===== config.mk =====
export PLATFORM = ihp-sg13g2
export DESIGN_NAME = alu_result_buffer_flat
export DESIGN_NICKNAME = d
export VERILOG_FILES = /design/src/rtl/alu_result_buffer_if.sv /design/src/rtl/alu_result_buffer.sv /design/src/flat_wrapper.sv
export SDC_FILE = /design/constraint.sdc
export NUM_CORES = 1
export LEC_CHECK = 0
export BUFFER_PORTS_ARGS = -buffer_cell sg13g2_buf_2
export CAP_MARGIN = 20
export CORE_MARGIN = 22
export CORE_UTILIZATION = 50
export CTS_BUF_LIST = sg13g2_buf_8 sg13g2_buf_16
export DETAILED_ROUTE_END_ITERATION = 12
export PLACE_DENSITY = 0.82
export SETUP_SLACK_MARGIN = 0.4
export SYNTH_ARGS = -nofsm -noshare
export SYNTH_HDL_FRONTEND = slang
export SYNTH_SLANG_ARGS = --single-unit

===== constraint.sdc =====
create_clock -name clk -period 1.7 [get_ports clk]
set_input_delay 0.085 -clock clk [delete_from_list [all_inputs] [get_ports clk]]
set_output_delay 0.085 -clock clk [all_outputs]
set_load 0.05 [all_outputs]

===== src/rtl/alu_result_buffer_if.sv =====
// -----------------------------------------------------------------------------
// alu_result_buffer_if
// Bundle of the valid/ready signals on both sides of the ALU result buffer.
//   in_valid / in_ready / in_y / in_op     : producer (ALU) side
//   out_valid / out_ready / out_y / out_op : consumer side
//   out_zero / out_neg / out_parity        : status flags of the head entry
// Modports:
//   slave  : the buffer's view (accepts results, presents the head entry)
//   master : the environment's view (drives results, consumes the head)
// -----------------------------------------------------------------------------
interface alu_result_buffer_if #(
    parameter int WIDTH = 16,
    parameter int OPW   = 3
) ();
    logic             in_valid;
    logic             in_ready;
    logic [WIDTH-1:0] in_y;
    logic [OPW-1:0]   in_op;
    logic             out_valid;
    logic             out_ready;
    logic [WIDTH-1:0] out_y;
    logic [OPW-1:0]   out_op;
    logic             out_zero;
    logic             out_neg;
    logic             out_parity;

    modport slave (
        input  in_valid, in_y, in_op, out_ready,
        output in_ready, out_valid, out_y, out_op, out_zero, out_neg, out_parity
    );

    modport master (
        output in_valid, in_y, in_op, out_ready,
        input  in_ready, out_valid, out_y, out_op, out_zero, out_neg, out_parity
    );
endinterface


===== src/rtl/alu_result_buffer.sv =====
// -----------------------------------------------------------------------------
// alu_result_buffer
// Registered output stage behind the 16-bit ALU logic units. Each accepted
// result is stored with its opcode tag and with zero/negative/parity flags
// computed at capture time, in a small in-order FIFO. Also counts (with
// wrap-around) the results handed downstream.
// Ports:
//   clk        : clock, all state changes on the rising edge
//   rst        : asynchronous active-high reset
//   clear      : synchronous flush of the FIFO (delivered count kept)
//   bus        : alu_result_buffer_if.slave, both handshake sides + flags
//   occupancy  : number of entries currently held
//   delivered  : number of results popped since reset, wraps to 0
// -----------------------------------------------------------------------------
module alu_result_buffer #(
    parameter int WIDTH = 16,
    parameter int OPW   = 3,
    parameter int DEPTH = 2,
    parameter int CNTW  = 16,
    localparam int AW   = $clog2(DEPTH),
    localparam int OCCW = AW + 1
) (
    input  logic                 clk,
    input  logic                 rst,
    input  logic                 clear,
    alu_result_buffer_if.slave   bus,
    output logic [OCCW-1:0]      occupancy,
    output logic [CNTW-1:0]      delivered
);

    typedef struct packed {
        logic             parity;
        logic             neg;
        logic             zero;
        logic [OPW-1:0]   op;
        logic [WIDTH-1:0] y;
    } entry_t;

    typedef enum logic [1:0] {
        ST_EMPTY,
        ST_PARTIAL,
        ST_FULL
    } state_t;

    localparam logic [OCCW-1:0] FULL_OCC = OCCW'(DEPTH);

    // Control state
    logic [AW-1:0]   wr_ptr_q, wr_ptr_d;
    logic [AW-1:0]   rd_ptr_q, rd_ptr_d;
    logic [OCCW-1:0] occ_q, occ_d;
    logic [CNTW-1:0] delivered_q, delivered_d;

    // Entry storage: no reset needed, every visible output is masked by
    // occupancy, so stale contents can never leak out.
    entry_t mem_q [DEPTH];
    entry_t wr_entry_d;
    entry_t head;

    state_t state;
    logic   in_ready;
    logic   out_valid;
    logic   push;
    logic   pop;

    // The buffer state is fully described by the occupancy count.
    always_comb begin
        state = ST_PARTIAL;
        if (occ_q == '0) begin
            state = ST_EMPTY;
        end else if (occ_q == FULL_OCC) begin
            state = ST_FULL;
        end
    end

    // Next-state logic
    always_comb begin
        in_ready    = (state != ST_FULL);
        out_valid   = (state != ST_EMPTY);
        // clear wins over any transfer in the same cycle
        push        = bus.in_valid & in_ready & ~clear;
        pop         = out_valid & bus.out_ready & ~clear;

        wr_ptr_d    = wr_ptr_q;
        rd_ptr_d    = rd_ptr_q;
        occ_d       = occ_q;
        delivered_d = delivered_q;

        wr_entry_d.y      = bus.in_y;
        wr_entry_d.op     = bus.in_op;
        wr_entry_d.zero   = (bus.in_y == '0);
        wr_entry_d.neg    = bus.in_y[WIDTH-1];
        wr_entry_d.parity = ^bus.in_y;

        if (clear) begin
            wr_ptr_d = '0;
            rd_ptr_d = '0;
            occ_d    = '0;
        end else begin
            if (push) begin
                wr_ptr_d = wr_ptr_q + AW'(1);
            end
            if (pop) begin
                rd_ptr_d    = rd_ptr_q + AW'(1);
                delivered_d = delivered_q + CNTW'(1);
            end
            if (push && !pop) begin
                occ_d = occ_q + OCCW'(1);
            end else if (pop && !push) begin
                occ_d = occ_q - OCCW'(1);
            end
        end
    end

    always_ff @(posedge clk or posedge rst) begin
        if (rst) begin
            wr_ptr_q    <= '0;
            rd_ptr_q    <= '0;
            occ_q       <= '0;
            delivered_q <= '0;
        end else begin
            wr_ptr_q    <= wr_ptr_d;
            rd_ptr_q    <= rd_ptr_d;
            occ_q       <= occ_d;
            delivered_q <= delivered_d;
        end
    end

    always_ff @(posedge clk) begin
        if (push) begin
            mem_q[wr_ptr_q] <= wr_entry_d;
        end
    end

    // Head is read straight from registered storage; masking with out_valid
    // makes the outputs drop to zero as soon as reset or clear empties the FIFO.
    always_comb begin
        head = mem_q[rd_ptr_q];
        if (!out_valid) begin
            head = '0;
        end
    end

    assign bus.in_ready   = in_ready;
    assign bus.out_valid  = out_valid;
    assign bus.out_y      = head.y;
    assign bus.out_op     = head.op;
    assign bus.out_zero   = head.zero;
    assign bus.out_neg    = head.neg;
    assign bus.out_parity = head.parity;
    assign occupancy      = occ_q;
    assign delivered      = delivered_q;

endmodule


===== src/flat_wrapper.sv =====
// flat-port wrapper written by rule: the top's interface ports become plain ports
module alu_result_buffer_flat 
#(
    parameter int WIDTH = 16,
    parameter int OPW   = 3,
    parameter int DEPTH = 2,
    parameter int CNTW  = 16,
    localparam int AW   = $clog2(DEPTH),
    localparam int OCCW = AW + 1
)
  (clk, rst, clear, occupancy, delivered, bus_in_valid, bus_in_y, bus_in_op, bus_out_ready, bus_in_ready, bus_out_valid, bus_out_y, bus_out_op, bus_out_zero, bus_out_neg, bus_out_parity);
  alu_result_buffer_if #(.WIDTH(WIDTH), .OPW(OPW)) bus_i ();
  input  logic clk;
  input  logic rst;
  input  logic clear;
  output logic [OCCW-1:0] occupancy;
  output logic [CNTW-1:0] delivered;
  input wire logic [$bits(bus_i.in_valid)-1:0] bus_in_valid;
  input wire logic [$bits(bus_i.in_y)-1:0] bus_in_y;
  input wire logic [$bits(bus_i.in_op)-1:0] bus_in_op;
  input wire logic [$bits(bus_i.out_ready)-1:0] bus_out_ready;
  output wire logic [$bits(bus_i.in_ready)-1:0] bus_in_ready;
  output wire logic [$bits(bus_i.out_valid)-1:0] bus_out_valid;
  output wire logic [$bits(bus_i.out_y)-1:0] bus_out_y;
  output wire logic [$bits(bus_i.out_op)-1:0] bus_out_op;
  output wire logic [$bits(bus_i.out_zero)-1:0] bus_out_zero;
  output wire logic [$bits(bus_i.out_neg)-1:0] bus_out_neg;
  output wire logic [$bits(bus_i.out_parity)-1:0] bus_out_parity;
  assign bus_i.in_valid = bus_in_valid;
  assign bus_i.in_y = bus_in_y;
  assign bus_i.in_op = bus_in_op;
  assign bus_i.out_ready = bus_out_ready;
  assign bus_in_ready = bus_i.in_ready;
  assign bus_out_valid = bus_i.out_valid;
  assign bus_out_y = bus_i.out_y;
  assign bus_out_op = bus_i.out_op;
  assign bus_out_zero = bus_i.out_zero;
  assign bus_out_neg = bus_i.out_neg;
  assign bus_out_parity = bus_i.out_parity;
  alu_result_buffer #(.WIDTH(WIDTH), .OPW(OPW), .DEPTH(DEPTH), .CNTW(CNTW)) u_core (.clk(clk), .rst(rst), .clear(clear), .bus(bus_i), .occupancy(occupancy), .delivered(delivered));
endmodule

==> impl_metrics.prom, run 1 <==
# TYPE chip_impl_metric gauge
chip_impl_metric{name="diodes",unit=""} 0
chip_impl_metric{name="nNetsFinal",unit=""} 438
chip_impl_metric{name="number_of_clock_sinks",unit=""} 62
chip_impl_metric{name="detailedPlacementHpwl",unit="mm"} 7.66
chip_impl_metric{name="cts_made_buffers",unit=""} 17
chip_impl_metric{name="ioPinCount",unit=""} 66
chip_impl_metric{name="maximum_vdd_drop",unit="V"} 0.00610
chip_impl_metric{name="post_route_cells_drive_above_1_share",unit="%"} 21.8
chip_impl_metric{name="hold_viol",unit=""} 0
chip_impl_metric{name="cp.required",unit="ns"} 1.62
chip_impl_metric{name="design.die.area",unit="µm²"} 21900
chip_impl_info{name="min_path_type",value="primary input to register"} 1
chip_impl_info{name="layout_common_cells",value="sg13g2_buf_2, sg13g2_dfrbpq_1, sg13g2_tiehi, sg13g2_mux2_1, sg13g2_nand2_1"} 1
chip_impl_metric{name="totalWireLength",unit="mm"} 10.4
chip_impl_metric{name="grt.overflow.total",unit=""} 0
chip_impl_metric{name="drt.antenna.violating_nets",unit=""} 0
chip_impl_info{name="cts-root-buf",value="sg13g2_buf_8"} 1
chip_impl_metric{name="timing.max_cap.violations",unit=""} 0
chip_impl_info{name="violations",value="max-fanout violations"} 1
chip_impl_metric{name="place_inst",unit=""} 379
chip_impl_metric{name="floorplan.die.height",unit="µm"} 148
chip_impl_metric{name="finish.utilization",unit="%"} 69.6
chip_impl_metric{name="finish.cell_count_without_fillers",unit=""} 426
chip_impl_metric{name="max_slew_margin",unit="%"} 89.8
chip_impl_metric{name="layout.filler_cells",unit=""} 473
chip_impl_metric{name="core_region_area",unit="µm²"} 10600
chip_impl_info{name="crit_path_end_kind",value="output pin"} 1
chip_impl_metric{name="final_period_minus_worst_setup_slack",unit="ns"} 1.21
chip_impl_metric{name="worst_r2r_path_depth",unit=""} 5
chip_impl_metric{name="number_of_max_fanout_violations_in_the_final_report",unit=""} 1
chip_impl_metric{name="die_w",unit="µm"} 148
chip_impl_info{name="outcome",value="complete, but fails checks"} 1
chip_impl_metric{name="timing.final.setup_violations",unit=""} 0
chip_impl_metric{name="grt_start_max_net_pins",unit=""} 17
chip_impl_metric{name="synth.ff_latch_count",unit=""} 62
chip_impl_metric{name="clock_tree.htree_level_count",unit=""} 4
chip_impl_metric{name="number_of_tap_cells_added_at_floorplan",unit=""} 0
chip_impl_metric{name="post_drt_via_cell_ratio",unit=""} 5.45
chip_impl_metric{name="maximum_number_of_buffers_from_clock_root_to_sink",unit=""} 2
chip_impl_metric{name="power",unit="mW"} 5.27
chip_impl_metric{name="number_of_drc_violations_after_detailed_routing",unit=""} 0
chip_impl_metric{name="power.leakage",unit="nW"} 262
chip_impl_metric{name="post_synth_instance_area",unit="µm²"} 5410
chip_impl_metric{name="yosys.cell_types.count",unit=""} 24
chip_impl_metric{name="io_buffers",unit=""} 65
chip_impl_metric{name="ys_seq_area_share",unit="%"} 56.2
chip_impl_metric{name="detail_route.wl_per_cell",unit="µm"} 24.3
chip_impl_info{name="most_common_cell_after_layout_fill_and_taps_aside",value="sg13g2_buf_2"} 1
chip_impl_metric{name="final_count_of_pins_violating_max_slew",unit=""} 0
chip_impl_metric{name="firstDrtPassIters",unit=""} 4
chip_impl_metric{name="first_global_vias",unit=""} 2380
chip_impl_info{name="critical_path.startpoint_type",value="register"} 1
chip_impl_metric{name="avg_synthesized_cell_area",unit="µm²"} 20.1
chip_impl_metric{name="drt_iter0_drc",unit=""} 117
chip_impl_metric{name="synth_cells",unit=""} 269
chip_impl_metric{name="powerDensity",unit="nW/µm²"} 716
chip_impl_metric{name="detailroute.via_count",unit=""} 2323
chip_impl_metric{name="cp_max_fo",unit=""} 7
chip_impl_info{name="tritoncts",value="done"} 1
chip_impl_metric{name="fmax",unit="MHz"} 830
chip_impl_metric{name="finalClockSkew",unit="ns"} 0.00783
chip_impl_metric{name="fin_setup_tns",unit="ns"} 0
chip_impl_metric{name="start_util",unit="%"} 51.1
chip_impl_metric{name="placement_rows",unit=""} 27
chip_impl_metric{name="gp_routability_congestion",unit=""} 0.540
chip_impl_metric{name="skew_pair_late_insertion_delay",unit="ns"} 0.29
chip_impl_metric{name="grt_usage",unit="%"} 6.51
chip_impl_metric{name="tightestPinTransition",unit="ns"} 0.256
chip_impl_info{name="grt_setup_unrepaired",value="false"} 1
chip_impl_info{name="critPathKind",value="register to output pin"} 1
chip_impl_metric{name="timing.hold.worst_path_depth",unit=""} 2
chip_impl_metric{name="clkSlewWorstSetupHoldPaths",unit="ns"} 0.03
chip_impl_metric{name="grt_first_pass_wirelength",unit="mm"} 15.4
chip_impl_metric{name="area_growth_syn_to_layout",unit="%"} 36.1
chip_impl_metric{name="final.hold.worst_slack",unit="ns"} 0.0190
chip_impl_metric{name="ys_warn_count",unit=""} 1
chip_impl_metric{name="timing.reg2reg.setup_slack",unit="ns"} 0.50
chip_impl_metric{name="critPathArrivalTime",unit="ns"} 1.12
chip_impl_metric{name="antenna_found_initial",unit=""} 0
chip_impl_metric{name="final_min_period_over_clock_period",unit="%"} 70.9
[cell type report]
cell class	count	area (µm²)	share of cell area, %
tie cells	42	305	4.14
clock buffers	17	749	10.2
inverters	5	27.2	0.370
clock inverters	14	76.2	1.04
multi-input cells	186	2200	29.9
flip-flops and latches	62	3040	41.3
repair buffers	100	956	13.0
[stage by stage]
stage                     setup slack (ns)  instance area (µm²)
after global routing                 0.401                 7360
after detailed placement             0.446                 6300
after global placement               0.520                 6300
after CTS                            0.408                 7260
final                                0.495                 7360
after floorplan                      0.396                 5720
[repair_timing]
item | 4_1_cts | 5_1_grt
hold buffers | 8 | 3
resized for setup | 2 | 6
endpoints found under the hold margin | 15 | 3
setup buffers | 0 | 5
endpoints found under the setup margin | 11 | 22
pin swaps | 0 | 1
[power breakdown]
group	total [mW]	switching, mW	internal (mW)
clock network	1.98	0.550	1.43
logic	0.752	0.425	0.326
registers	2.54	0.137	2.40
[Yosys cell counts]
cell | number | area share [%]
sg13g2_dfrbpq_1 | 62 | 56
sg13g2_mux2_1 | 38 | 13
sg13g2_nand2_1 | 30 | 4.0
sg13g2_a21oi_1 | 25 | 4.2
sg13g2_xnor2_1 | 25 | 6.7
sg13g2_nand2b_1 | 24 | 4.0
sg13g2_buf_1 | 9 | 1.2
sg13g2_xor2_1 | 8 | 2.1
sg13g2_nand3_1 | 6 | 1.0
sg13g2_buf_2 | 5 | 0.84
sg13g2_inv_1 | 5 | 0.50
sg13g2_nand4_1 | 5 | 1.0
sg13g2_nor2_1 | 5 | 0.67
sg13g2_o21ai_1 | 5 | 0.84
sg13g2_nor4_1 | 4 | 0.81
sg13g2_and2_1 | 2 | 0.34
sg13g2_and3_1 | 2 | 0.47
sg13g2_and4_1 | 2 | 0.54
sg13g2_nor3_2 | 2 | 0.60
sg13g2_a21o_1 | 1 | 0.23
sg13g2_buf_8 | 1 | 0.44
sg13g2_nor2b_1 | 1 | 0.17
sg13g2_nor3_1 | 1 | 0.17
sg13g2_tiehi | 1 | 0.13
[logic make-up (layout without fill, tap and decap cells)]
family	after synthesis	count (layout)	synth area share (%)
and+or+nand+nor	84	84	13.8
DFF	62	62	56.2
other	1	42	0.134
muxes	38	38	12.8
buffers and inverters	20	136	2.99
AOI/OAI and AO/OA	31	31	5.27
xor gates and xnor gates	33	33	8.86
[sequential cells by signal, summed over array words and instances, names as in the netlist]
signal and flops:
u_core.wr_ptr_q 1, u_core.delivered 16, u_core.rd_ptr_q 1, u_core.mem_q 42, u_core.occupancy 2
[worst max-delay path: stages, from the launching register on]
cell and delay (ns):
sg13g2_dfrbpq_2 0.22, sg13g2_buf_1 0.14, sg13g2_buf_2 0.13, sg13g2_nand2b_1 0.10, sg13g2_a21oi_1 0.09, sg13g2_buf_4 0.15
[path summary, 6_finish.rpt]
check / from / endpoint
max in group asynchronous: rst / u_core.delivered[14]$_DFFE_PP0P_
worst min-delay path: bus_in_y[7] / u_core.mem_q[0][7]$_DFFE_PP_
min in group asynchronous: rst / u_core.delivered[1]$_DFFE_PP0P_
worst max-delay path: u_core.rd_ptr_q$_DFFE_PP0P_ / bus_out_y[3]
worst min register to register: u_core.delivered[15]$_DFFE_PP0P_ / u_core.delivered[15]$_DFFE_PP0P_
worst max register to register: u_core.occupancy[0]$_DFFE_PP0P_ / u_core.delivered[11]$_DFFE_PP0P_
[routing by layer]
metal	part of all wire, %	GRT usage, %	routed length (µm)
Metal2	58	17.4	6010
Metal3	40	9.57	4100
Metal4	2.3	0	242
Metal5	0	0	0
Power figures use the tool's default switching activity.
==> inputs of run 2 (changes only) <==
--- a/config.mk
+++ b/config.mk
@@ -5,13 +5,14 @@
 export SDC_FILE = /design/constraint.sdc
 export NUM_CORES = 1
 export LEC_CHECK = 0
+export ABC_AREA = 1
 export BUFFER_PORTS_ARGS = -buffer_cell sg13g2_buf_2
 export CAP_MARGIN = 20
 export CORE_MARGIN = 22
 export CORE_UTILIZATION = 50
 export CTS_BUF_LIST = sg13g2_buf_8 sg13g2_buf_16
 export DETAILED_ROUTE_END_ITERATION = 12
-export PLACE_DENSITY = 0.82
+export PLACE_DENSITY = 0.85
 export SETUP_SLACK_MARGIN = 0.4
 export SYNTH_ARGS = -nofsm -noshare
 export SYNTH_HDL_FRONTEND = slang
==> constraint.sdc (replaced) <==
create_clock -name clk -period 1 [get_ports clk]
set_input_delay 0.05 -clock clk [delete_from_list [all_inputs] [get_ports clk]]
set_output_delay 0.05 -clock clk [all_outputs]
set_load 0.05 [all_outputs]
==> run 2 against run 1 <==
  * The flow now stops in global routing (5_1_grt)
  * Area after synthesis rose by 1.1%
  * Synthesized cell count rose by 29%
==> impl_metrics.prom, run 2 <==
# TYPE chip_impl_metric gauge
chip_impl_metric{name="gp_routability_congestion",unit=""} 0.516
chip_impl_info{name="worstEndpointGrtRepair",value="u_core.mem_q[1][8]$_DFFE_PP_/D"} 1
chip_impl_metric{name="number_of_clock_sinks",unit=""} 62
chip_impl_metric{name="start_util",unit="%"} 51.4
chip_impl_metric{name="dp_worst_setup_slack",unit="ns"} -0.0953
chip_impl_info{name="cts-root-buf",value="sg13g2_buf_8"} 1
chip_impl_info{name="failing_step",value="global routing (5_1_grt)"} 1
chip_impl_metric{name="synth.ff_latch_count",unit=""} 62
chip_impl_metric{name="post_synth_instance_area",unit="µm²"} 5470
chip_impl_metric{name="die_w",unit="µm"} 149
chip_impl_metric{name="maximum_number_of_buffers_from_clock_root_to_sink",unit=""} 2
chip_impl_info{name="kind_of_endpoint_with_the_least_setup_slack",value="register input"} 1
chip_impl_metric{name="synth_cells",unit=""} 347
chip_impl_info{name="top_area_cells_in_the_synthesized_netlist",value="sg13g2_dfrbpq_1, sg13g2_o21ai_1, sg13g2_nand2_1, sg13g2_xnor2_1, sg13g2_inv_1"} 1
chip_impl_metric{name="clock_tree.htree_level_count",unit=""} 4
chip_impl_metric{name="floorplan.die.height",unit="µm"} 149
chip_impl_info{name="ys.flop_type",value="sg13g2_dfrbpq_1"} 1
chip_impl_metric{name="detailedPlacementHpwl",unit="mm"} 8.38
chip_impl_metric{name="placement_rows",unit=""} 27
chip_impl_info{name="error_line",value="[ERROR DPL-0038] Utilization greater than 100%, impossible to legalize"} 1
chip_impl_metric{name="ioPinCount",unit=""} 66
chip_impl_info{name="synth.cells.most_frequent",value="sg13g2_o21ai_1, sg13g2_nand2_1, sg13g2_dfrbpq_1"} 1
chip_impl_metric{name="synthDominantCellAreaShare",unit="%"} 55.6
chip_impl_metric{name="ys_warn_count",unit=""} 1
chip_impl_metric{name="cts_made_buffers",unit=""} 17
chip_impl_metric{name="io_buffers",unit=""} 65
chip_impl_info{name="cell_accounting_for_the_most_synthesized_area",value="sg13g2_dfrbpq_1"} 1
chip_impl_info{name="outcome",value="did not finish"} 1
chip_impl_metric{name="ys_seq_area_share",unit="%"} 55.6
chip_impl_metric{name="avg_synthesized_cell_area",unit="µm²"} 15.8
chip_impl_info{name="yosysMostFrequentCell",value="sg13g2_o21ai_1"} 1
chip_impl_metric{name="placement.cell_area",unit="µm²"} 6870
chip_impl_metric{name="yosys.cell_types.count",unit=""} 22
chip_impl_metric{name="grt_start_max_net_pins",unit=""} 17
[run 2: cell families after synthesis]
family | count (synthesis) | share of synthesized area [%]
buffers and inverters | 70 | 7.63
and+or+nand+nor | 92 | 13.4
xor gates and xnor gates | 30 | 7.97
AOI/OAI and AO/OA | 92 | 15.3
other | 1 | 0.133
DFF | 62 | 55.6
[run 2: per-stage QoR]
stage / setup TNS [ns] / instances / hold WS (ns)
2_1_floorplan: -4.61 / 388 / 0.174
3_3_place_gp: -0.0727 / 487 / 0.244
3_5_place_dp: -0.506 / 487 / 0.250
4_1_cts: -2.78 / 577 / -0.00534
[run 2: timing repair]
| item | in CTS |
|---|---|
| pin swaps | 32 |
| resized for setup | 192 |
| hold endpoints to repair | 35 |
| endpoints found under the setup margin | 104 |
| setup buffers | 37 |
| hold buffers | 22 |
==> inputs of run 3 (changes only) <==
--- a/config.mk
+++ b/config.mk
@@ -9,11 +9,9 @@
 export BUFFER_PORTS_ARGS = -buffer_cell sg13g2_buf_2
 export CAP_MARGIN = 20
 export CORE_MARGIN = 22
-export CORE_UTILIZATION = 50
-export CTS_BUF_LIST = sg13g2_buf_8 sg13g2_buf_16
+export CORE_UTILIZATION = 35
 export DETAILED_ROUTE_END_ITERATION = 12
-export PLACE_DENSITY = 0.85
-export SETUP_SLACK_MARGIN = 0.4
+export PLACE_DENSITY_LB_ADDON = 0.15
 export SYNTH_ARGS = -nofsm -noshare
 export SYNTH_HDL_FRONTEND = slang
 export SYNTH_SLANG_ARGS = --single-unit
==> constraint.sdc (replaced) <==
create_clock -name clk -period 1.3 [get_ports clk]
set_input_delay 0.065 -clock clk [delete_from_list [all_inputs] [get_ports clk]]
set_output_delay 0.065 -clock clk [all_outputs]
set_load 0.05 [all_outputs]
==> run 3 against run 2 <==
  * The flow now finishes, with violations (max-fanout violations)
  * Synthesized cell count is the same
  * Area after synthesis unchanged
==> impl_metrics.prom, run 3 <==
# TYPE chip_impl_metric gauge
chip_impl_metric{name="clock_tree.htree_level_count",unit=""} 4
chip_impl_info{name="crit_path_end_kind",value="output pin"} 1
chip_impl_metric{name="synth.ff_latch_count",unit=""} 62
chip_impl_metric{name="core_region_area",unit="µm²"} 15100
chip_impl_metric{name="post_route_cells_drive_above_1_share",unit="%"} 21.6
chip_impl_metric{name="yosys.cell_types.count",unit=""} 22
chip_impl_metric{name="synthDominantCellAreaShare",unit="%"} 55.6
chip_impl_info{name="synth.cells.most_frequent",value="sg13g2_o21ai_1, sg13g2_nand2_1, sg13g2_dfrbpq_1"} 1
chip_impl_metric{name="power.switching",unit="mW"} 2.56
chip_impl_info{name="cell_accounting_for_the_most_synthesized_area",value="sg13g2_dfrbpq_1"} 1
chip_impl_metric{name="floorplan.die.height",unit="µm"} 169
chip_impl_info{name="min_path_type",value="primary input to register"} 1
chip_impl_metric{name="grt_usage",unit="%"} 5.15
chip_impl_metric{name="firstDrtPassIters",unit=""} 4
chip_impl_metric{name="final_min_period_over_clock_period",unit="%"} 92.2
chip_impl_metric{name="final_count_of_pins_violating_max_slew",unit=""} 0
chip_impl_info{name="tritoncts",value="done"} 1
chip_impl_metric{name="cp_max_fo",unit=""} 7
chip_impl_info{name="ys.flop_type",value="sg13g2_dfrbpq_1"} 1
chip_impl_metric{name="ys_warn_count",unit=""} 1
chip_impl_metric{name="number_of_max_fanout_violations_in_the_final_report",unit=""} 1
chip_impl_info{name="violations",value="max-fanout violations"} 1
chip_impl_metric{name="number_of_clock_sinks",unit=""} 62
chip_impl_info{name="critical_path.startpoint_type",value="register"} 1
chip_impl_info{name="top_area_cells_in_the_synthesized_netlist",value="sg13g2_dfrbpq_1, sg13g2_o21ai_1, sg13g2_nand2_1, sg13g2_xnor2_1, sg13g2_inv_1"} 1
chip_impl_info{name="biggest_register",value="u_core.mem_q"} 1
chip_impl_metric{name="totalWireLength",unit="mm"} 10.5
chip_impl_info{name="critPathKind",value="register to output pin"} 1
chip_impl_metric{name="first_global_vias",unit=""} 2744
chip_impl_metric{name="ioPinCount",unit=""} 66
chip_impl_metric{name="power",unit="mW"} 8.12
chip_impl_metric{name="powerDensity",unit="nW/µm²"} 1090
chip_impl_metric{name="layout.filler_cells",unit=""} 916
chip_impl_metric{name="tightestPinTransition",unit="ns"} 0.228
chip_impl_metric{name="diodes",unit=""} 0
chip_impl_metric{name="detail_route.wl_per_cell",unit="µm"} 20.7
chip_impl_metric{name="design.die.area",unit="µm²"} 28600
chip_impl_metric{name="power.leakage",unit="nW"} 520
chip_impl_metric{name="placement_rows",unit=""} 32
chip_impl_metric{name="avg_synthesized_cell_area",unit="µm²"} 15.8
chip_impl_metric{name="clkPwrFrac",unit="%"} 18.0
chip_impl_info{name="grt_setup_unrepaired",value="false"} 1
chip_impl_metric{name="max_slew_margin",unit="%"} 90.9
chip_impl_metric{name="nNetsFinal",unit=""} 533
chip_impl_metric{name="timing.max_cap.violations",unit=""} 0
chip_impl_metric{name="comb_power_share",unit="%"} 34.7
chip_impl_metric{name="timing.final.setup_violations",unit=""} 0
chip_impl_info{name="yosysMostFrequentCell",value="sg13g2_o21ai_1"} 1
chip_impl_metric{name="cts_made_buffers",unit=""} 17
chip_impl_info{name="most_common_cell_after_layout_fill_and_taps_aside",value="sg13g2_o21ai_1"} 1
chip_impl_metric{name="skew_pair_late_insertion_delay",unit="ns"} 0.33
chip_impl_metric{name="die_w",unit="µm"} 169
chip_impl_metric{name="detailroute.via_count",unit=""} 2548
chip_impl_info{name="layout_common_cells",value="sg13g2_o21ai_1, sg13g2_nand2_1, sg13g2_buf_2, sg13g2_dfrbpq_1, sg13g2_inv_1"} 1
chip_impl_metric{name="fmax",unit="MHz"} 835
chip_impl_metric{name="drt.antenna.violating_nets",unit=""} 0
chip_impl_metric{name="gp_routability_congestion",unit=""} 0.508
chip_impl_metric{name="number_of_drc_violations_after_detailed_routing",unit=""} 0
chip_impl_metric{name="hold_viol",unit=""} 0
chip_impl_metric{name="number_of_tap_cells_added_at_floorplan",unit=""} 0
chip_impl_metric{name="fin_setup_tns",unit="ns"} 0
chip_impl_metric{name="switching_share",unit="%"} 31.5
chip_impl_metric{name="multi_input_logic_area",unit="µm²"} 2030
chip_impl_metric{name="detailedPlacementHpwl",unit="mm"} 8.15
chip_impl_metric{name="io_buffers",unit=""} 65
chip_impl_metric{name="ys_seq_area_share",unit="%"} 55.6
chip_impl_metric{name="cp.required",unit="ns"} 1.24
chip_impl_info{name="cts-root-buf",value="sg13g2_buf_4"} 1
chip_impl_metric{name="final_period_minus_worst_setup_slack",unit="ns"} 1.20
chip_impl_metric{name="finalClockSkew",unit="ns"} 0.00293
chip_impl_metric{name="layout.area.seq",unit="µm²"} 3040
chip_impl_info{name="outcome",value="complete, but fails checks"} 1
chip_impl_metric{name="critPathArrivalTime",unit="ns"} 1.13
chip_impl_metric{name="grt.overflow.total",unit=""} 0
chip_impl_metric{name="intPower",unit="mW"} 5.56
chip_impl_metric{name="post_synth_instance_area",unit="µm²"} 5470
chip_impl_metric{name="antenna_found_initial",unit=""} 0
chip_impl_metric{name="largest_register_ff_count",unit=""} 42
chip_impl_metric{name="maximum_number_of_buffers_from_clock_root_to_sink",unit=""} 2
chip_impl_metric{name="synth_cells",unit=""} 347
chip_impl_metric{name="area_growth_syn_to_layout",unit="%"} 36.3
chip_impl_metric{name="drt_iter0_drc",unit=""} 88
chip_impl_metric{name="start_util",unit="%"} 36.2
chip_impl_metric{name="grt_start_max_net_pins",unit=""} 17
chip_impl_metric{name="sequential_fraction_of_design_power",unit="%"} 47.3
chip_impl_metric{name="post_drt_via_cell_ratio",unit=""} 5.01
chip_impl_metric{name="clkSlewWorstSetupHoldPaths",unit="ns"} 0.03
chip_impl_metric{name="maximum_vdd_drop",unit="V"} 0.0177
chip_impl_metric{name="grt_first_pass_wirelength",unit="mm"} 16.5
[run 3: cell counts after synthesis]
No cell type changed its count.
[run 3: power by group through the flow]
stage / Sequential (mW) / Combinational, mW / Clock, mW
final: 3.84 / 2.82 / 1.46
after global routing: 3.90 / 3.08 / 1.57
after CTS: 3.84 / 2.63 / 1.51
after detailed placement: 3.86 / 2.52 / 0
after global placement: 3.84 / 2.51 / 0
after floorplan: 3.96 / 1.62 / 0
[run 3: worst paths after layout]
kind | startpoint | to | slack [ns] | depth (start not counted)
worst min-delay path | bus_out_ready | u_core.rd_ptr_q$_DFFE_PP0P_ | 0.02 | 4
max in group asynchronous | rst | u_core.occupancy[1]$_DFFE_PP0P_ | 0.91 | 3
worst max-delay path | u_core.occupancy[1]$_DFFE_PP0P_ | bus_out_y[11] | 0.10 | 7
min in group asynchronous | rst | u_core.delivered[14]$_DFFE_PP0P_ | 0.09 | 2
worst min register to register | u_core.delivered[15]$_DFFE_PP0P_ | u_core.delivered[15]$_DFFE_PP0P_ | 0.28 | 1
worst max register to register | u_core.delivered[0]$_DFFE_PP0P_ | u_core.delivered[13]$_DFFE_PP0P_ | 0.13 | 8
[run 3: timing repair]
item                                    CTS  global route
endpoints found under the setup margin   15            18
endpoints found under the hold margin    40             0
gates resized for setup                   9            23
hold buffers                             20             0
pin swaps                                 0             1
setup buffers                             0             2
[run 3: through the flow]
stage / utilization, % / cells / setup WS (ns) / area (µm²) / hold slack, ns
6_report: 49.4 / 509 / 0.102 / 7450 / 0.0167
5_1_grt: 49.4 / 509 / 0.00150 / 7450 / 0.0222
4_1_cts: 48.3 / 507 / 0.00199 / 7290 / 0.00549
3_5_place_dp: 43.2 / 468 / 0.113 / 6520 / 0.270
3_3_place_gp: 43.2 / 468 / 0.133 / 6520 / 0.266
2_1_floorplan: - / 388 / 0.0170 / 5780 / 0.189
[run 3: metal layers]
layer	track usage (%)	vias to the layer above	routed length [µm]
Metal1	-	1431	-
Metal2	12.3	1108	5630
Metal3	8.68	9	4850
Metal4	0	0	36
Metal5	0	-	0
[run 3: cell families (layout without fill, tap and decap cells)]
group	count (synthesis)	count (layout)	synth area share (%)
AO/OA/AOI/OAI	92	92	15.3
AND/OR/NAND/NOR	92	92	13.4
buffers and inverters	70	191	7.63
flip-flops	62	62	55.6
XOR/XNOR	30	30	7.97
other	1	42	0.133
[run 3: final cells by class]
type                            count  share of cell area (%)
Clock inverter                      2                   0.146
Timing Repair Buffer              118                    18.3
Inverter                           54                    4.07
Tie cell                           42                    4.09
Clock buffer                       17                    5.26
Sequential cell                    62                    40.8
Multi-Input combinational cell    214                    27.3
[run 3: critical path: stages, from the launching register on]
cell and delay [ns]:
sg13g2_dfrbpq_2 0.21, sg13g2_nor2_2 0.05, sg13g2_inv_4 0.04, sg13g2_buf_4 0.12, sg13g2_buf_8 0.09, sg13g2_o21ai_1 0.05, sg13g2_a21oi_1 0.13, sg13g2_buf_8 0.13
==> inputs of run 4 (changes only) <==
--- a/config.mk
+++ b/config.mk
@@ -5,9 +5,9 @@
 export SDC_FILE = /design/constraint.sdc
 export NUM_CORES = 1
 export LEC_CHECK = 0
-export ABC_AREA = 1
+export ABC_AREA = 0
 export BUFFER_PORTS_ARGS = -buffer_cell sg13g2_buf_2
-export CAP_MARGIN = 20
+export CAP_MARGIN = 0
 export CORE_MARGIN = 22
 export CORE_UTILIZATION = 35
 export DETAILED_ROUTE_END_ITERATION = 12
==> run 4 against run 3 <==
  * Critical path depth decreased by 2
  * Via count decreased by 13%
  * Critical path type unchanged
  * Combinational power decreased by 65%
  * Largest cell class unchanged
  * The run still ends with max-fanout violations unresolved
  * Worst setup slack improved by 0.014 ns
  * Final cell count decreased by 14%
  * Non-clock buffer count decreased by 6
  * Hold slack improved by 0.057 ns
  * Sequential power decreased by 14%
  * Die area decreased by 0.81%
  * Count of clock-buffer cells in the layout increased by 13
  * Flip-flop and latch count unchanged
  * Core utilization decreased by 0.67 points
  * Largest power group unchanged
==> impl_metrics.prom, run 4 (synthesis results as in run 1) <==
# TYPE chip_impl_metric gauge
chip_impl_info{name="outcome",value="complete, but fails checks"} 1
chip_impl_info{name="violations",value="max-fanout violations"} 1
chip_impl_metric{name="number_of_drc_violations_after_detailed_routing",unit=""} 0
chip_impl_metric{name="clkSlewWorstSetupHoldPaths",unit="ns"} 0.03
chip_impl_metric{name="first_global_vias",unit=""} 2530
chip_impl_metric{name="drt.antenna.violating_nets",unit=""} 0
chip_impl_metric{name="detail_route.wl_per_cell",unit="µm"} 22.9
chip_impl_metric{name="critPathArrivalTime",unit="ns"} 1.12
chip_impl_metric{name="powerDensity",unit="nW/µm²"} 813
chip_impl_metric{name="grt_usage",unit="%"} 5.17
chip_impl_metric{name="use_metal2",unit="%"} 12.7
chip_impl_metric{name="floorplan.die.height",unit="µm"} 168
chip_impl_info{name="grt-busiest-layer",value="Metal2"} 1
chip_impl_metric{name="placement_rows",unit=""} 32
chip_impl_metric{name="ioPinCount",unit=""} 66
chip_impl_metric{name="totalWireLength",unit="mm"} 10.1
chip_impl_metric{name="core_region_area",unit="µm²"} 15000
chip_impl_metric{name="final_period_minus_worst_setup_slack",unit="ns"} 1.18
chip_impl_metric{name="nNetsFinal",unit=""} 450
chip_impl_metric{name="tightestPinTransition",unit="ns"} 0.225
chip_impl_info{name="most_common_cell_after_layout_fill_and_taps_aside",value="sg13g2_buf_2"} 1
chip_impl_info{name="cts-root-buf",value="sg13g2_buf_4"} 1
chip_impl_metric{name="cts_setup_buffers",unit=""} 0
chip_impl_metric{name="clock_tree.htree_level_count",unit=""} 4
chip_impl_metric{name="layout.filler_cells",unit=""} 896
chip_impl_info{name="layout_common_cells",value="sg13g2_buf_2, sg13g2_dfrbpq_1, sg13g2_tiehi, sg13g2_mux2_1, sg13g2_nand2_1"} 1
chip_impl_metric{name="fmax",unit="MHz"} 844
chip_impl_metric{name="grt_use_metal4",unit="%"} 0
chip_impl_metric{name="final.setup.worst_slack",unit="ns"} 0.116
chip_impl_metric{name="final_count_of_pins_violating_max_slew",unit=""} 0
chip_impl_metric{name="maximum_number_of_buffers_from_clock_root_to_sink",unit=""} 2
chip_impl_metric{name="diodes",unit=""} 0
chip_impl_metric{name="grt_start_max_net_pins",unit=""} 17
chip_impl_metric{name="skew_pair_late_insertion_delay",unit="ns"} 0.33
chip_impl_metric{name="finalClockSkew",unit="ns"} 0.00256
chip_impl_metric{name="cts_made_buffers",unit=""} 17
chip_impl_metric{name="detailedPlacementHpwl",unit="mm"} 7.64
chip_impl_metric{name="io_buffers",unit=""} 65
chip_impl_metric{name="finish.cell_count_without_fillers",unit=""} 439
chip_impl_metric{name="detailroute.via_count",unit=""} 2205
chip_impl_metric{name="largest_register_ff_count",unit=""} 42
chip_impl_info{name="min_path_type",value="primary input to async pin"} 1
chip_impl_metric{name="antenna_found_initial",unit=""} 0
chip_impl_metric{name="place_inst",unit=""} 384
chip_impl_metric{name="firstDrtPassIters",unit=""} 4
chip_impl_metric{name="design.die.area",unit="µm²"} 28300
chip_impl_metric{name="maximum_vdd_drop",unit="V"} 0.00840
chip_impl_metric{name="timing.final.setup_violations",unit=""} 0
chip_impl_info{name="critPathKind",value="register to output pin"} 1
chip_impl_metric{name="timing.max_cap.violations",unit=""} 0
chip_impl_metric{name="number_of_max_fanout_violations_in_the_final_report",unit=""} 1
chip_impl_metric{name="cp_max_fo",unit=""} 8
chip_impl_metric{name="drt_iter0_drc",unit=""} 71
chip_impl_metric{name="number_of_clock_sinks",unit=""} 62
chip_impl_info{name="critical_path.startpoint_type",value="register"} 1
chip_impl_metric{name="dp_worst_setup_slack",unit="ns"} 0.120
chip_impl_metric{name="cp.required",unit="ns"} 1.24
chip_impl_metric{name="max_slew_margin",unit="%"} 91.0
chip_impl_metric{name="number_of_tap_cells_added_at_floorplan",unit=""} 0
chip_impl_metric{name="hold_viol",unit=""} 0
chip_impl_metric{name="grt.overflow.total",unit=""} 0
chip_impl_metric{name="area_growth_syn_to_layout",unit="%"} 34.9
chip_impl_info{name="tritoncts",value="done"} 1
chip_impl_info{name="biggest_register",value="u_core.mem_q"} 1
chip_impl_metric{name="start_util",unit="%"} 36.1
chip_impl_metric{name="global_route.usage.metal3",unit="%"} 8.47
chip_impl_metric{name="die_w",unit="µm"} 168
chip_impl_metric{name="power.leakage",unit="nW"} 523
chip_impl_metric{name="grt_first_pass_wirelength",unit="mm"} 16.2
chip_impl_metric{name="final_min_period_over_clock_period",unit="%"} 91.1
chip_impl_metric{name="post_route_cells_drive_above_1_share",unit="%"} 22.8
chip_impl_info{name="grt_setup_unrepaired",value="false"} 1
chip_impl_info{name="crit_path_end_kind",value="output pin"} 1
chip_impl_metric{name="post_drt_via_cell_ratio",unit=""} 5.02
chip_impl_metric{name="gp_routability_congestion",unit=""} 0.513
## run 4: changes by cell type in the layout (fill, tap and decap cells not counted), sizes merged, moves of 3 or more
| cell | before | now |
|---|---|---|
| nand2 | 66 | 30 |
| inv | 56 | 7 |
| buf | 115 | 119 |
| dlygate4sd3 | 20 | 23 |
| nor2 | 8 | 5 |
| mux2 | 0 | 38 |
| xnor2 | 22 | 25 |
| nand2b | 3 | 24 |
| o21ai | 67 | 5 |
## run 4: power breakdown
part | internal, mW | switching, mW
registers | 3.14 | 0.171
logic | 0.464 | 0.538
clock network | 1.04 | 0.570
## run 4: layout make-up
class                      count  area [µm²]  area share (%)
sequential                    62        3040            41.7
multi-input combinational    186        2210            30.3
timing repair buffer         112        1210            16.6
clock buffer                  30         486            6.67
tie                           42         305            4.18
inverter                       5        27.2           0.373
clock inverter                 2        10.9           0.149
## run 4: per-layer routing
metal | share of wire, % | routed length, µm
Metal5 | 0 | 0
Metal4 | 0.24 | 24
Metal3 | 46 | 4610
Metal2 | 54 | 5430
## run 4: timing repair
item | CTS | global route
setup endpoints to repair | 17 | 11
hold buffers | 23 | 0
resized for setup | 4 | 7
endpoints found under the hold margin | 42 | 0
## run 4: path summary, 6_finish.rpt
| path | start | endpoint | slack [ns] | cells after the start |
|---|---|---|---|---|
| min in group clk | u_core.delivered[15]$_DFFE_PP0P_ | u_core.delivered[15]$_DFFE_PP0P_ | 0.28 | 1 |
| max in group asynchronous | rst | u_core.delivered[12]$_DFFE_PP0P_ | 0.93 | 3 |
| setup / recovery | u_core.rd_ptr_q$_DFFE_PP0P_ | bus_out_y[15] | 0.12 | 5 |
| setup reg to reg | u_core.occupancy[0]$_DFFE_PP0P_ | u_core.mem_q[0][4]$_DFFE_PP_ | 0.13 | 5 |
| hold / removal | rst | u_core.rd_ptr_q$_DFFE_PP0P_ | 0.07 | 2 |
| hold reg to reg | u_core.delivered[15]$_DFFE_PP0P_ | u_core.delivered[15]$_DFFE_PP0P_ | 0.28 | 1 |
## run 4: through the flow
step | power, mW | hold slack [ns] | setup TNS [ns] | instance area, µm² | util, %
finish | 5.93 | 0.0739 | 0 | 7290 | 48.7
global route | 6.18 | 0.0776 | 0 | 7290 | 48.7
CTS | 5.98 | 0.0726 | 0 | 7260 | 48.4
detailed placement | 4.29 | 0.265 | 0 | 6370 | 42.5
global placement | 4.28 | 0.266 | 0 | 6370 | 42.5
floorplan | 4.00 | 0.194 | -0.0439 | 5720 | -
## run 4: critical path, stage by stage, from the launching register on
cell and delay, ns:
sg13g2_dfrbpq_2 0.21, sg13g2_buf_2 0.10, sg13g2_buf_2 0.12, sg13g2_nand2b_1 0.10
sg13g2_a21oi_2 0.11, sg13g2_buf_4 0.15
